===== config.mk =====
export PLATFORM = asap7
export DESIGN_NAME = disp_scan6_flat
export DESIGN_NICKNAME = d
export VERILOG_FILES = /design/src/rtl/disp_scan6_if.sv /design/src/rtl/disp_scan6.sv /design/src/flat_wrapper.sv
export SDC_FILE = /design/constraint.sdc
export NUM_CORES = 1
export LEC_CHECK = 0
export ABC_AREA = 1
export ABC_CLOCK_PERIOD_IN_PS = 768
export BUFFER_PORTS_ARGS = -buffer_cell BUFx2_ASAP7_75t_R
export CAP_MARGIN = 20
export CORE_MARGIN = 1.2
export CORE_UTILIZATION = 35
export CORNER = WC
export CTS_BUF_LIST = BUFx16f_ASAP7_75t_R
export CTS_CLUSTER_DIAMETER = 10
export DETAILED_ROUTE_END_ITERATION = 16
export GPL_TIMING_DRIVEN = 0
export PLACE_DENSITY = 0.66
export SYNTH_ARGS = -nofsm -noshare
export SYNTH_HDL_FRONTEND = slang
export SYNTH_SLANG_ARGS = --single-unit

===== constraint.sdc =====
# times in ps, capacitances in fF
create_clock -name CLK -period 768 [get_ports CLK]
set_clock_uncertainty 5 [all_clocks]
set_input_delay 153.6 -clock CLK [delete_from_list [all_inputs] [get_ports CLK]]
set_output_delay 153.6 -clock CLK [all_outputs]
set_load 10 [all_outputs]

===== src/rtl/disp_scan6_if.sv =====
// disp_scan6_if: digit inputs, blink controls and display outputs of the
// six-digit multiplexed 7-segment driver.
interface disp_scan6_if;
  logic [1:0] HH;
  logic [3:0] HL;
  logic [2:0] MH;
  logic [3:0] ML;
  logic [2:0] SH;
  logic [3:0] SL;
  logic [1:0] SETMODE;
  logic       EN2HZ;
  logic [5:0] DIGIT_SEL;
  logic [6:0] SEG;
  logic       DP;

  modport master (
    output HH, HL, MH, ML, SH, SL, SETMODE, EN2HZ,
    input  DIGIT_SEL, SEG, DP
  );

  modport slave (
    input  HH, HL, MH, ML, SH, SL, SETMODE, EN2HZ,
    output DIGIT_SEL, SEG, DP
  );
endinterface


===== src/rtl/disp_scan6.sv =====
// disp_scan6: time-multiplexes HH:MM:SS onto one active-low segment bus.
// Each frame is drawn from a snapshot latched when the scan wraps to digit 0,
// with hour-tens zero blanking, range dashes and blinking of the set field.
module disp_scan6 #(
  parameter int SCAN_DIV = 16384
) (
  input  logic        CLK,
  input  logic        RST,
  disp_scan6_if.slave bus
);

  localparam int CW = (SCAN_DIV > 1) ? $clog2(SCAN_DIV) : 1;
  localparam logic [CW-1:0] CNT_MAX = CW'(SCAN_DIV - 1);
  localparam logic [6:0] SEG_OFF  = 7'b1111111;
  localparam logic [6:0] SEG_DASH = 7'b0111111;

  logic [CW-1:0] cnt_q, cnt_d;
  logic [2:0]    idx_q, idx_d;
  logic          first_q, first_d;
  logic          blink_q, blink_d;
  logic [1:0]    mode_prev_q, mode_prev_d;
  logic [1:0]    hh_q, hh_d;
  logic [3:0]    hl_q, hl_d, ml_q, ml_d, sl_q, sl_d;
  logic [2:0]    mh_q, mh_d, sh_q, sh_d;
  logic [5:0]    sel_q, sel_d;
  logic [6:0]    seg_q, seg_d;
  logic          dp_q, dp_d;

  logic          tc, load, mode_changed, field_hit, blank;
  logic [3:0]    dig_val;
  logic          dig_bad, dig_lz;

  function automatic logic [6:0] seg_decode(input logic [3:0] v);
    case (v)
      4'd0:    seg_decode = 7'b1000000;
      4'd1:    seg_decode = 7'b1111001;
      4'd2:    seg_decode = 7'b0100100;
      4'd3:    seg_decode = 7'b0110000;
      4'd4:    seg_decode = 7'b0011001;
      4'd5:    seg_decode = 7'b0010010;
      4'd6:    seg_decode = 7'b0000010;
      4'd7:    seg_decode = 7'b1111000;
      4'd8:    seg_decode = 7'b0000000;
      4'd9:    seg_decode = 7'b0010000;
      default: seg_decode = SEG_DASH;
    endcase
  endfunction

  // Scan timing, snapshot loading, blink phase and registered output decode
  always_comb begin
    tc      = (cnt_q == CNT_MAX);
    cnt_d   = tc ? '0 : cnt_q + CW'(1);
    first_d = first_q;
    idx_d   = idx_q;
    load    = 1'b0;
    hh_d = hh_q; hl_d = hl_q; mh_d = mh_q;
    ml_d = ml_q; sh_d = sh_q; sl_d = sl_q;

    // The first TC shows digit 0 instead of advancing, so the first frame
    // after reset starts at the leftmost digit.
    if (tc) begin
      if (first_q) begin
        first_d = 1'b0;
        idx_d   = 3'd0;
        load    = 1'b1;
      end else if (idx_q == 3'd5) begin
        idx_d = 3'd0;
        load  = 1'b1;
      end else begin
        idx_d = idx_q + 3'd1;
      end
    end

    if (load) begin
      hh_d = bus.HH; hl_d = bus.HL; mh_d = bus.MH;
      ml_d = bus.ML; sh_d = bus.SH; sl_d = bus.SL;
    end

    mode_changed = (bus.SETMODE != mode_prev_q);
    mode_prev_d  = bus.SETMODE;
    blink_d      = mode_changed ? 1'b0 : (bus.EN2HZ ? ~blink_q : blink_q);

    dig_val = 4'd0;
    dig_bad = 1'b0;
    dig_lz  = 1'b0;
    case (idx_d)
      3'd0: begin dig_val = {2'b00, hh_d}; dig_bad = (hh_d == 2'd3); dig_lz = (hh_d == 2'd0); end
      3'd1: begin dig_val = hl_d;          dig_bad = (hl_d > 4'd9); end
      3'd2: begin dig_val = {1'b0, mh_d};  dig_bad = (mh_d > 3'd5); end
      3'd3: begin dig_val = ml_d;          dig_bad = (ml_d > 4'd9); end
      3'd4: begin dig_val = {1'b0, sh_d};  dig_bad = (sh_d > 3'd5); end
      3'd5: begin dig_val = sl_d;          dig_bad = (sl_d > 4'd9); end
      default: begin dig_val = 4'd0; dig_bad = 1'b0; dig_lz = 1'b0; end
    endcase

    // A cycle with a SETMODE change already counts as phase 0, so a stale
    // phase never blanks the newly selected field.
    field_hit = (bus.SETMODE != 2'd0) && (bus.SETMODE == idx_d[2:1] + 2'd1);
    blank     = blink_q && !mode_changed && field_hit;

    sel_d = 6'b111111;
    seg_d = SEG_OFF;
    dp_d  = 1'b1;
    if (!(first_q && !tc)) begin
      sel_d = ~(6'b000001 << idx_d);
      dp_d  = !((idx_d == 3'd1) || (idx_d == 3'd3));
      if (blank || dig_lz)
        seg_d = SEG_OFF;
      else if (dig_bad)
        seg_d = SEG_DASH;
      else
        seg_d = seg_decode(dig_val);
    end
  end

  // State and output registers, asynchronously cleared
  always_ff @(posedge CLK or negedge RST) begin
    if (!RST) begin
      cnt_q       <= '0;
      idx_q       <= 3'd0;
      first_q     <= 1'b1;
      blink_q     <= 1'b0;
      mode_prev_q <= 2'd0;
      hh_q <= '0; hl_q <= '0; mh_q <= '0;
      ml_q <= '0; sh_q <= '0; sl_q <= '0;
      sel_q       <= 6'b111111;
      seg_q       <= SEG_OFF;
      dp_q        <= 1'b1;
    end else begin
      cnt_q       <= cnt_d;
      idx_q       <= idx_d;
      first_q     <= first_d;
      blink_q     <= blink_d;
      mode_prev_q <= mode_prev_d;
      hh_q <= hh_d; hl_q <= hl_d; mh_q <= mh_d;
      ml_q <= ml_d; sh_q <= sh_d; sl_q <= sl_d;
      sel_q       <= sel_d;
      seg_q       <= seg_d;
      dp_q        <= dp_d;
    end
  end

  assign bus.DIGIT_SEL = sel_q;
  assign bus.SEG       = seg_q;
  assign bus.DP        = dp_q;

endmodule


===== src/flat_wrapper.sv =====
// flat-port wrapper written by rule: the top's interface ports become plain ports
module disp_scan6_flat 
#(
  parameter int SCAN_DIV = 16384
)
  (CLK, RST, bus_HH, bus_HL, bus_MH, bus_ML, bus_SH, bus_SL, bus_SETMODE, bus_EN2HZ, bus_DIGIT_SEL, bus_SEG, bus_DP);
  disp_scan6_if bus_i ();
  input  logic CLK;
  input  logic RST;
  input wire logic [$bits(bus_i.HH)-1:0] bus_HH;
  input wire logic [$bits(bus_i.HL)-1:0] bus_HL;
  input wire logic [$bits(bus_i.MH)-1:0] bus_MH;
  input wire logic [$bits(bus_i.ML)-1:0] bus_ML;
  input wire logic [$bits(bus_i.SH)-1:0] bus_SH;
  input wire logic [$bits(bus_i.SL)-1:0] bus_SL;
  input wire logic [$bits(bus_i.SETMODE)-1:0] bus_SETMODE;
  input wire logic [$bits(bus_i.EN2HZ)-1:0] bus_EN2HZ;
  output wire logic [$bits(bus_i.DIGIT_SEL)-1:0] bus_DIGIT_SEL;
  output wire logic [$bits(bus_i.SEG)-1:0] bus_SEG;
  output wire logic [$bits(bus_i.DP)-1:0] bus_DP;
  assign bus_i.HH = bus_HH;
  assign bus_i.HL = bus_HL;
  assign bus_i.MH = bus_MH;
  assign bus_i.ML = bus_ML;
  assign bus_i.SH = bus_SH;
  assign bus_i.SL = bus_SL;
  assign bus_i.SETMODE = bus_SETMODE;
  assign bus_i.EN2HZ = bus_EN2HZ;
  assign bus_DIGIT_SEL = bus_i.DIGIT_SEL;
  assign bus_SEG = bus_i.SEG;
  assign bus_DP = bus_i.DP;
  disp_scan6 #(.SCAN_DIV(SCAN_DIV)) u_core (.CLK(CLK), .RST(RST), .bus(bus_i));
endmodule

* After elaboration in Yosys (flattened, before gate mapping) *
Memories as Yosys holds them, arrays and structs flattened.
Cells that the tools add are included.

word-level totals
  register bits = 55
  bits in latches = 0
  memory bits (writable) = 0
  ROM bits = 112
  input port bits = 25
  output and inout port bits = 14
  logic and storage cells = 72
  memories kept = 1

memory list
  name              words  width  rd ports  clocked after memory_dff  write ports  line              text
  (name not given)  16     7      1         0                         0            disp_scan6.sv:34  case (v)

cells by class
  add/subtract/negate cells = 3
  $mul = 0
  divide/modulo/power cells = 0
  magnitude comparators = 5
  equal/unequal tests = 10
  shifts and indexed selects = 1
  multiplexer cells = 23
  bitwise operators = 2
  reductions and logical operators = 13

operators by type and width
  kind                                              number
  one-hot mux 4 bit (6 select lines)                1
  two-way mux 7 bit                                 3
  two-way mux 3 bit                                 5
  adder 14 x 1 -> 14 bit (second input constant)    1
  == test 14 bit (second input constant)            1
  two-way mux 14 bit                                1
  > comparator 4 bit (second input constant)        3
  two-way mux 4 bit                                 3
  == test 3 bit (second input constant)             3
  two-way mux 1 bit                                 7
  == test 3 x 2 -> 1 bit (second input constant)    2
  > comparator 3 bit (second input constant)        2
  two-way mux 6 bit                                 1
  NOT 6 bit                                         1
  one-hot mux 1 bit (6 select lines)                1
  left shift 1 x 3 -> 6 bit (first input constant)  1
  logical AND 1 bit                                 4
  nonzero test 2 bit                                2
  adder 3 x 1 -> 3 bit (second input constant)      1
  == test 3 x 1 -> 1 bit (second input constant)    1
  logical NOT 1 bit                                 3
  logical NOT 3 bit                                 1
  adder 2 x 1 -> 2 bit (second input constant)      1
  == test 2 bit                                     1
  other kinds (6)                                   7

* Depth between registers and ports, before layout *
Gate-level depths: netlist (run 1).

  depth after elaboration = 11
  mapped depth = 15
  mapped depth without buffers = 14

* Least setup slack after synthesis (run 1) *
OpenSTA, ideal clock, no wires.

  path kind = flip-flop to flip-flop
  from = reg u_core.cnt_q[0]
  to = reg u_core.seg_q[0], in the netlist u_core.bus.SEG[0]
  setup time = 37.5 ps
  arrival time = 561.3 ps
  data required time = 725.5 ps
  setup slack = 164.2 ps
  stages on the path, launching flop included = 14
  path buffers = 0
  period minus slack after synthesis = 603.8 ps
  cells stage by stage = DFFASRHQNx1 -> NOR2x2 -> NAND2x2 -> NOR2x2 -> NAND3x1 -> NAND2x1 -> NOR2x1 -> NAND3x1 -> NAND3x1 -> NOR2x2 -> INVx1 -> NOR2x1 -> AOI21x1 -> OAI21x1

on the way
  cells in the longest elaborated chain, start to end = 9
  elaborated cells between the ends (all ways) = 36
  classes of those cells = add/sub: 1; order compare: 5; eq/ne: 8; mux: 14; reduce/logical: 7; memory: 1

ends and longest elaborated chain
  item                                                              line               text
  from (decl)                                                       disp_scan6.sv:17   logic [CW-1:0] cnt_q, cnt_d;
  from (signal assigned)                                            disp_scan6.sv:130  cnt_q <= cnt_d;
  == test 14 bit (*)                                                disp_scan6.sv:51   tc = (cnt_q == CNT_MAX);
  branches (longest 7 deep; another with memory read (16 x 7 bit))  -
  two-way mux 7 bit (*)                                             disp_scan6.sv:104  if (!(first_q && !tc)) begin
  via u_core.seg_d[0]                                               disp_scan6.sv:26   logic [6:0] seg_q, seg_d;
  to (signal assigned)                                              disp_scan6.sv:138  seg_q <= seg_d;
  to (decl)                                                         disp_scan6.sv:26

Mark *: on every way through the listed nets, which the timed path passes.
A chain may end at the register's enable or synchronous reset.

* Final worst setup path (run 1) *
Same ends and word-level chain as after synthesis.

==> results of run 1 <==
==> power by group <==
group	switching, mW	total [mW]	internal (mW)	leakage, nW
combinational	0.00416	0.00737	0.00275	461
clock	0.0236	0.0598	0.0361	37.8
sequential	0.000124	0.0479	0.0476	136
==> worst max-delay path by stage <==
| stage | from | to | slack, ps |
|---|---|---|---|
| floorplan | u_core.cnt_q[0] | u_core.bus.SEG[0] | 164 |
| global placement | u_core.cnt_q[0] | u_core.bus.SEG[0] | 114 |
| detailed placement | u_core.cnt_q[0] | u_core.bus.SEG[0] | 105 |
| CTS | u_core.cnt_q[0] | u_core.bus.SEG[0] | 104 |
| global route | u_core.cnt_q[0] | u_core.bus.SEG[0] | 70 |
| finish | u_core.cnt_q[0] | u_core.bus.SEG[0] | 108 |
==> through the flow <==
stage	cells	total power, mW	utilization	setup WS, ps
global route	511	0.118	0.438	69.6
global placement	501	0.0554	0.420	114
floorplan	379	0.0520	-	164
CTS	511	0.116	0.438	104
finish	511	0.115	0.438	108
detailed placement	503	0.0562	0.425	105
==> placed cells by master (no fill, tap or decap), types with 7 or more instances in the layout <==
| cell | instances |
|---|---|
| NAND2x1 | 29 |
| NOR3x1 | 7 |
| AND2x2 | 11 |
| BUFx2 | 40 |
| OAI21x1 | 36 |
| XOR2x2 | 10 |
| TIEHIx1 | 55 |
| NAND2x2 | 7 |
| NOR2x1 | 27 |
| OA21x2 | 8 |
| AO21x1 | 8 |
| NAND3x1 | 17 |
| DFFASRHQNx1 | 55 |
| INVx1 | 66 |
| NOR2x2 | 7 |
==> final cells by class <==
cell class / instances / area, um^2
flip-flops and latches: 55 / 20.8
fillers: 646 / 74.0
well taps: 84 / 2.45
plain buffers: 9 / 0.977
clock inverters: 3 / 0.190
multi-input cells: 194 / 22.9
repair buffers: 40 / 3.37
inverters: 66 / 2.90
tie cells: 55 / 2.41
clock buffers: 5 / 1.60
==> flip-flops by register name, summed over array words and instances, names as in the netlist <==
name / flops
u_core.sh_q: 3
u_core.bus.SEG: 7
u_core.cnt_q: 14
u_core.ml_q: 4
u_core.idx_q: 3
u_core.hl_q: 4
u_core.blink_q: 1
u_core.sl_q: 4
u_core.mode_prev_q: 2
u_core.bus.DP: 1
u_core.mh_q: 3
u_core.bus.DIGIT_SEL: 6
u_core.hh_q: 2
u_core.first_q: 1
==> worst max-delay path: stages (launching register included) <==
cell and delay [ps]:
DFFASRHQNx1 113, NOR2x2 40, NAND2x2 28, NOR2x2 59, NAND3x1 26, NAND2x1 73
NOR2x1 65, NAND3x1 38, NAND3x1 26, NOR2x2 31, INVx1 33, NOR2x1 39
AOI21x1 26, OAI21x1 19
==> layer usage <==
| metal | routed length, um | vias to the layer above |
|---|---|---|
| M7 | 0 | - |
| M3 | 352 | 108 |
| M4 | 55 | 18 |
| M2 | 312 | 1576 |
| M1 | - | 1144 |
| M5 | 23 | 0 |
| M6 | 0 | 0 |
==> synth_stat cells, types with 4 or more instances <==
cell type	instances	area share
NAND2x1	29	0.053
AO21x1	8	0.015
OAI21x1	36	0.088
NOR3x1	7	0.024
NOR2x2	7	0.021
OA21x2	8	0.017
AOI21x1	5	0.012
AND2x2	11	0.020
NAND3x1	17	0.057
INVx1	65	0.060
DFFASRHQNx1	55	0.44
XOR2x2	10	0.034
AND3x1	4	0.0073
XNOR2x2	4	0.013
NAND2x2	7	0.021
NOR2x1	27	0.049
==> logic make-up after synthesis <==
kind of cell,synth area share
compound gates,0.148
xor+xnor,0.0507
buf+inv,0.0813
flops,0.437
other cells,0.000917
simple gates,0.283
==> impl_metrics.toml, run 1 <==
[status]
status = "finished clean"

[route]
antenna_left = 0
num_vias = 2846
drt-total-wl_um = 743
drc = 0
drt_iter0_markers = 25
firstDrtPassIters = 3
wl_per_cell_um = 1.45
via_per_inst = 5.57

[clock_network]
ctsResizeCount = 0
cts_made_buffers = 5
cts.sinks = 55
clk_latency_ps = 57
cts_max_level = 2
clk_pin_slew_ps = 17
clockBufferDepth = 2
ctsHoldBuffers = 0
cts_tree = "built"
root_buffer = "BUFx16f"
post-cts-setup-buffers = 0

[logic_synthesis]
ys_seq_area_frac = 0.437
ys.flop_type = "DFFASRHQNx1"
synth_cells = 325
yosysWarnings = 1
syn_area_um2 = 47.7
synth_seq_cells = 55
yosysUniqueCellTypes = 30
synth_area_per_cell_um2 = 0.147
async_flop_share = 1.00

[global_routing]
grt_usage = 0.0497
grt.overflow.total = 0
grt_max_degree = 26
grt_busiest_layer = "M2"
use_m3 = 0.0979
use_m2 = 0.117
grt_pass1_wl_um = 1290
grt_pass1_vias = 2836
grt_use_m4 = 0.0137

[worst_hold_path]
hold_end = "u_core.ml_q[2]"
hp-start = "u_core.ml_q[2]"
hp-class = "reg -> reg"
worstHoldPathCells = 1

[die]
die_height_um = 14.1
die_x_um = 14.1
die_area_um2 = 198
rows = 42
pin_count = 39
start_util = 0.362
fp.coreArea_um2 = 132

[sta]
fin_tns_setup_ps = 0
report.final.hold_viol_count = 0
max_slew.worst_pin.slew_ps = 137
slew_viol_final = 0
hold-worst-slack_ps = 79.6
period_needed_ps = 660
setup_viol = 0
fin_crit_sh = 0.859
maxSlewHeadroom = 0.571
max_freq_mhz = 1520
rsz0062_at_grt = "no"

[place]
dpl-instance-area_um2 = 55.9
io_buffers = 38
gp_routability_congestion = 0.528
dp_hpwl_um = 611

[worst_setup_path]
rrSetupSlack_ps = 108
r2r-end = "u_core.bus.SEG[0]"
crit_path_end_kind = "register"
crit_type = "reg -> reg"
reg2reg_depth = 13
crit_arrival_ps = 679
r2r_start = "u_core.cnt_q[0]"
cp.required_ps = 788
cp-start-kind = "register"
crit_fanout = 9

[finish]
layout.nets = 451
num_antenna_cells = 0
drive_gt1_frac = 0.255
syn_to_final_growth_pct = 20.9
fin_area_um2 = 57.7

[power_and_ir_drop]
powerDensity_nw_per_um2 = 1990
p_leak_nw = 635
irDropWorstVdd_mv = 1.32

[run]
max_cap_viol_count = 0
Power figures use the tool's default switching activity.
==> inputs of run 2 (changes only) <==
ABC_CLOCK_PERIOD_IN_PS = 569   (was 768)
BUFFER_PORTS_ARGS = not set   (was -buffer_cell BUFx2_ASAP7_75t_R)
CAP_MARGIN = not set   (was 20)
DONT_BUFFER_PORTS = 1   (was not set)
PLACE_DENSITY = 0.65   (was 0.66)
clock period = 569 ps   (was 768 ps; I/O delays follow)
==> run 2 against run 1 <==
The run now ends with setup timing unresolved; sequential cell count is the same; critical path type unchanged; worst setup slack lost 130 ps; clock power grew 46%; total power grew 36%; register-to-register slack lost 130 ps; combinational power shrank 37%; via count grew 3.9%; fmax grew 12%.
==> impl_metrics.toml, run 2 (synthesis gave the netlist of run 1 again) <==
[sta]
layout_setup_ws_ps = -20.1
hold-worst-slack_ps = 14.9
fin_tns_setup_ps = -118
maxSlewHeadroom = 0.501
slew_viol_final = 0
max_freq_mhz = 1700
period_needed_ps = 589
setup_viol = 7
report.final.hold_viol_count = 0
max_slew.worst_pin.slew_ps = 160
fin_crit_sh = 1.04
rsz0062_at_grt = "yes"

[route]
antenna_left = 0
wl_per_cell_um = 1.54
num_vias = 2958
drt_iter0_markers = 58
firstDrtPassIters = 3
via_per_inst = 5.61
drc = 0
drt-total-wl_um = 810

[clock_network]
cts_tree = "built"
root_buffer = "BUFx16f"
cts_max_level = 2
cts.sinks = 55
ctsHoldBuffers = 0
clockBufferDepth = 2
cts_made_buffers = 5
clk_pin_slew_ps = 19
clk_latency_ps = 59

[worst_setup_path]
critical_path.top_delay_family = "simple AND/OR/NAND/NOR gates"
crit_type = "reg -> reg"
crit_path_max_incr_delay_ps = 108
crit_fanout = 8
cp.required_ps = 588
crit_arrival_ps = 609
path_buf_inv = 2
crit_path_end_kind = "register"
cp-start-kind = "register"
path_cells = "NOR2x2, NAND2x2, NOR2x2, NAND2x2, BUFx6f, BUFx6f, OAI21x1, OAI21x1, NOR3x1, NOR2x1, NAND3x2, AO21x2, NAND2x2, OAI21x1"
crit_path_top_delay_cell = "DFFASRHQNx1"

[finish]
final_cells = 527
fin_area_um2 = 61.7
layout.nets = 467
final_common_cell = "INVx1"
most-common-layout-cells = "INVx1 (62), DFFASRHQNx1 (55), TIEHIx1 (55)"
num_antenna_cells = 0
largest-register = "u_core.cnt_q"
drive_gt1_frac = 0.336
syn_to_final_growth_pct = 29.2
multiInputGateArea_um2 = 24.8
register_area_um2 = 20.8
n_fill_cell = 636
largest_register_ffs = 14

[place]
dp_hpwl_um = 589
post-place-cells = 463
io_buffers = 0
dpl-instance-area_um2 = 52.9
gp_routability_congestion = 0.518

[die]
rows = 42
pin_count = 39
fp.coreArea_um2 = 132
die_area_um2 = 198
start_util = 0.362
die_height_um = 14.1
die_x_um = 14.1

[status]
failed_checks = "setup timing"
status = "finished with violations"

[power_and_ir_drop]
irDropWorstVdd_mv = 1.58
p_leak_nw = 766
p_total_uw = 156
powerDensity_nw_per_um2 = 2530

[global_routing]
grt_pass1_vias = 2811
grt_usage = 0.0530
grt_pass1_wl_um = 1360
grt_max_degree = 56
grt.overflow.total = 0

[worst_hold_path]
hp-class = "in -> async"

[run]
max_cap_viol_count = 0
==> run 2: changes by cell type in the layout (fill, tap and decap cells not counted), moves of 5 or more <==
cell     before  now
NAND2x1      29   24
BUFx3         4   10
NOR2x1       27   21
NOR3x2        0    5
NOR3x1        7    2
NAND2x2       7   12
BUFx6f        0   14
NOR2x2        7   13
==> run 2: cell type report <==
type                    count  share of cell area
inverters                  66              0.0480
well taps                  84              0.0397
repair buffers             57              0.0823
clock inverters             3             0.00875
clock buffers               5              0.0260
plain buffers               8              0.0165
tie cells                  55              0.0390
multi-input cells         194               0.402
flip-flops and latches     55               0.338
==> run 2: path summary, 6_finish.rpt <==
path                                 start                     to  slack [ps]  cells past startpoint
min in group CLK            bus_SETMODE[1]  u_core.mode_prev_q[1]          25                      0
hold / removal                         RST         u_core.first_q          15                      0
hold reg to reg             u_core.ml_q[2]         u_core.ml_q[2]          80                      1
setup / recovery           u_core.cnt_q[1]      u_core.bus.SEG[5]         -20                     14
max in group asynchronous              RST      u_core.bus.SEG[6]         504                      0
setup reg to reg           u_core.cnt_q[1]      u_core.bus.SEG[5]         -20                     14
==> run 2: power by group <==
group | switching (mW) | leakage [nW] | total, mW | internal, mW
combinational | 0.00287 | 589 | 0.00461 | 0.00116
clock | 0.0365 | 41.1 | 0.0871 | 0.0506
sequential | 0.000161 | 136 | 0.0645 | 0.0642
total | 0.0395 | 766 | 0.156 | 0.116
==> run 2: through the flow <==
stage | setup WS, ps | utilization
detailed placement | -68.4 | 0.402
floorplan | -17.1 | -
global placement | -63.7 | 0.402
CTS | -22.6 | 0.460
finish | -20.1 | 0.468
global route | -51.3 | 0.468
==> run 2: timing repair <==
action                                  4_1_cts  5_1_grt
setup buffers                                46       10
pin swaps                                    33       24
gates cloned                                  1        0
endpoints found under the setup margin        7        7
resized for setup                            24        6
==> run 2: layer usage <==
| metal | vias to the layer above | routed length, um | track usage |
|---|---|---|---|
| M1 | 1168 | - | - |
| M2 | 1667 | 325 | 0.120 |
| M3 | 101 | 396 | 0.105 |
| M4 | 22 | 58 | 0.0161 |
| M5 | 0 | 30 | 0.0185 |
| M6 | 0 | 0 | 0 |
| M7 | - | 0 | 0 |
==> inputs of run 3 (changes only) <==
CORE_UTILIZATION = 51   (was 35)
PLACE_DENSITY = 0.83   (was 0.65)
==> run 3 against run 2 <==
Core utilization rose by 19 points; routed wire length rose by 3.1%; sequential cell count did not move; cell count fell by 3.0%; combinational power barely moved; first-iteration DRC count fell by 3.4%; the flow still finishes with violations (setup timing); via count rose by 2.7%; sequential power barely moved.
==> impl_metrics.toml, run 3 (synthesis gave the netlist of run 1 again) <==
[status]
status = "finished with violations"
failed_checks = "setup timing"

[finish]
multiInputGateArea_um2 = 24.1
final_cells = 511
layout.nets = 465
largest-register = "u_core.cnt_q"
largest_register_ffs = 14
syn_to_final_growth_pct = 25.5
final_common_cell = "INVx1"
fin_area_um2 = 59.9
num_antenna_cells = 0
n_fill_cell = 407
register_area_um2 = 20.8
most-common-layout-cells = "INVx1 (62), DFFASRHQNx1 (55), TIEHIx1 (55)"
drive_gt1_frac = 0.317

[sta]
max_freq_mhz = 1650
maxSlewHeadroom = 0.510
period_needed_ps = 604
rsz0062_at_grt = "yes"
setup_viol = 7
max_slew.worst_pin.slew_ps = 157
slew_viol_final = 0
layout_setup_ws_ps = -35.5
fin_crit_sh = 1.06
report.final.hold_viol_count = 0
fin_tns_setup_ps = -245

[place]
post-place-cells = 449
dpl-instance-area_um2 = 52.5
dp_hpwl_um = 554
io_buffers = 0
gp_routability_congestion = 0.548

[route]
drc = 0
via_per_inst = 5.94
num_vias = 3037
antenna_left = 0
dr_wl_m4_um = 75
route.top_layer_used = "M5"
firstDrtPassIters = 4
drt-total-wl_um = 835
drt_iter0_markers = 56
wirelength_m2_um = 291
m3_length_um = 435
wl_per_cell_um = 1.63

[die]
die_area_um2 = 146
die_x_um = 12.1
die_height_um = 12.1
fp.coreArea_um2 = 90.8
rows = 35
start_util = 0.525
pin_count = 39

[clock_network]
cts_made_buffers = 5
cts.sinks = 55
ctsHoldBuffers = 0
clk_pin_slew_ps = 19
cts_tree = "built"
root_buffer = "BUFx16f"
clk_latency_ps = 58
cts_max_level = 2
clockBufferDepth = 2

[worst_setup_path]
crit_fanout = 7
cp-start-kind = "register"
cp.required_ps = 587
rrSetupSlack_ps = -35
crit_type = "reg -> reg"
crit_path_end_kind = "register"
crit_arrival_ps = 623

[global_routing]
grt_pass1_wl_um = 1280
grt_max_degree = 56
grt_usage = 0.0660
grt_pass1_vias = 2704
grt.overflow.total = 0

[power_and_ir_drop]
irDropWorstVdd_mv = 1.72
p_total_uw = 150
powerDensity_nw_per_um2 = 2510
p_leak_nw = 744

[run]
max_cap_viol_count = 0

[worst_hold_path]
hp-class = "in -> async"
==> run 3: final timing paths <==
| path | endpoint | depth (start not counted) | from |
|---|---|---|---|
| worst min register to register | u_core.mh_q[2] | 1 | u_core.mh_q[2] |
| max in group asynchronous | u_core.first_q | 0 | RST |
| worst max register to register | u_core.bus.SEG[5] | 14 | u_core.cnt_q[10] |
| worst max-delay path | u_core.bus.SEG[5] | 14 | u_core.cnt_q[10] |
| min in group CLK | u_core.mode_prev_q[1] | 0 | bus_SETMODE[1] |
| worst min-delay path | u_core.bus.DIGIT_SEL[0] | 0 | RST |
==> run 3: power by group <==
group / internal, mW / total (mW) / switching (mW)
Sequential: 0.0643 / 0.0646 / 0.000164
Clock: 0.0488 / 0.0809 / 0.0321
Combinational: 0.00115 / 0.00458 / 0.00286
Total: 0.114 / 0.150 / 0.0352
==> run 3: area by class of cell <==
cell class,count,share of cell area
tap,70,0.0341
clock buffer,5,0.0268
buffer,8,0.0175
timing repair buffer,55,0.0789
clock inverter,3,0.00316
multi-input combinational,194,0.402
tie,55,0.0402
sequential,55,0.348
inverter,66,0.0494
==> run 3: stage by stage <==
stage                     utilization  setup WS (ps)  hold slack, ps
after floorplan                     -          -17.1            66.0
after global placement          0.578          -56.3            76.4
after detailed placement        0.578          -61.5            75.7
after CTS                       0.626          -36.5            10.5
after global routing            0.659          -57.8            12.2
final                           0.659          -35.5            9.08
==> run 3: worst max-delay path, cell delays in order, from the launching register on <==
cell and delay, ps:
DFFASRHQNx1 100, NOR2x2 35, NAND2x2 28, NOR2x2 42
BUFx6f 41, NAND3x2 23, NAND2x2 22, BUFx6f 37
BUFx6f 28, NOR3x2 24, AOI22x1 36, NAND3x2 51
AO21x2 52, NAND2x2 18, OAI21x1 19
==> run 3: repair_timing <==
action / CTS / global route
gates resized for setup: 8 / 12
endpoints found under the setup margin: 7 / 7
pin swaps: 20 / 23
setup buffers: 25 / 28
gates cloned: 0 / 2
==> run 3: per-layer routing <==
metal / vias to the layer above / track usage
M1: 1167 / -
M2: 1666 / 0.153
M3: 178 / 0.130
M4: 26 / 0.0204
M5: 0 / 0.0200
M6: 0 / 0
M7: - / 0
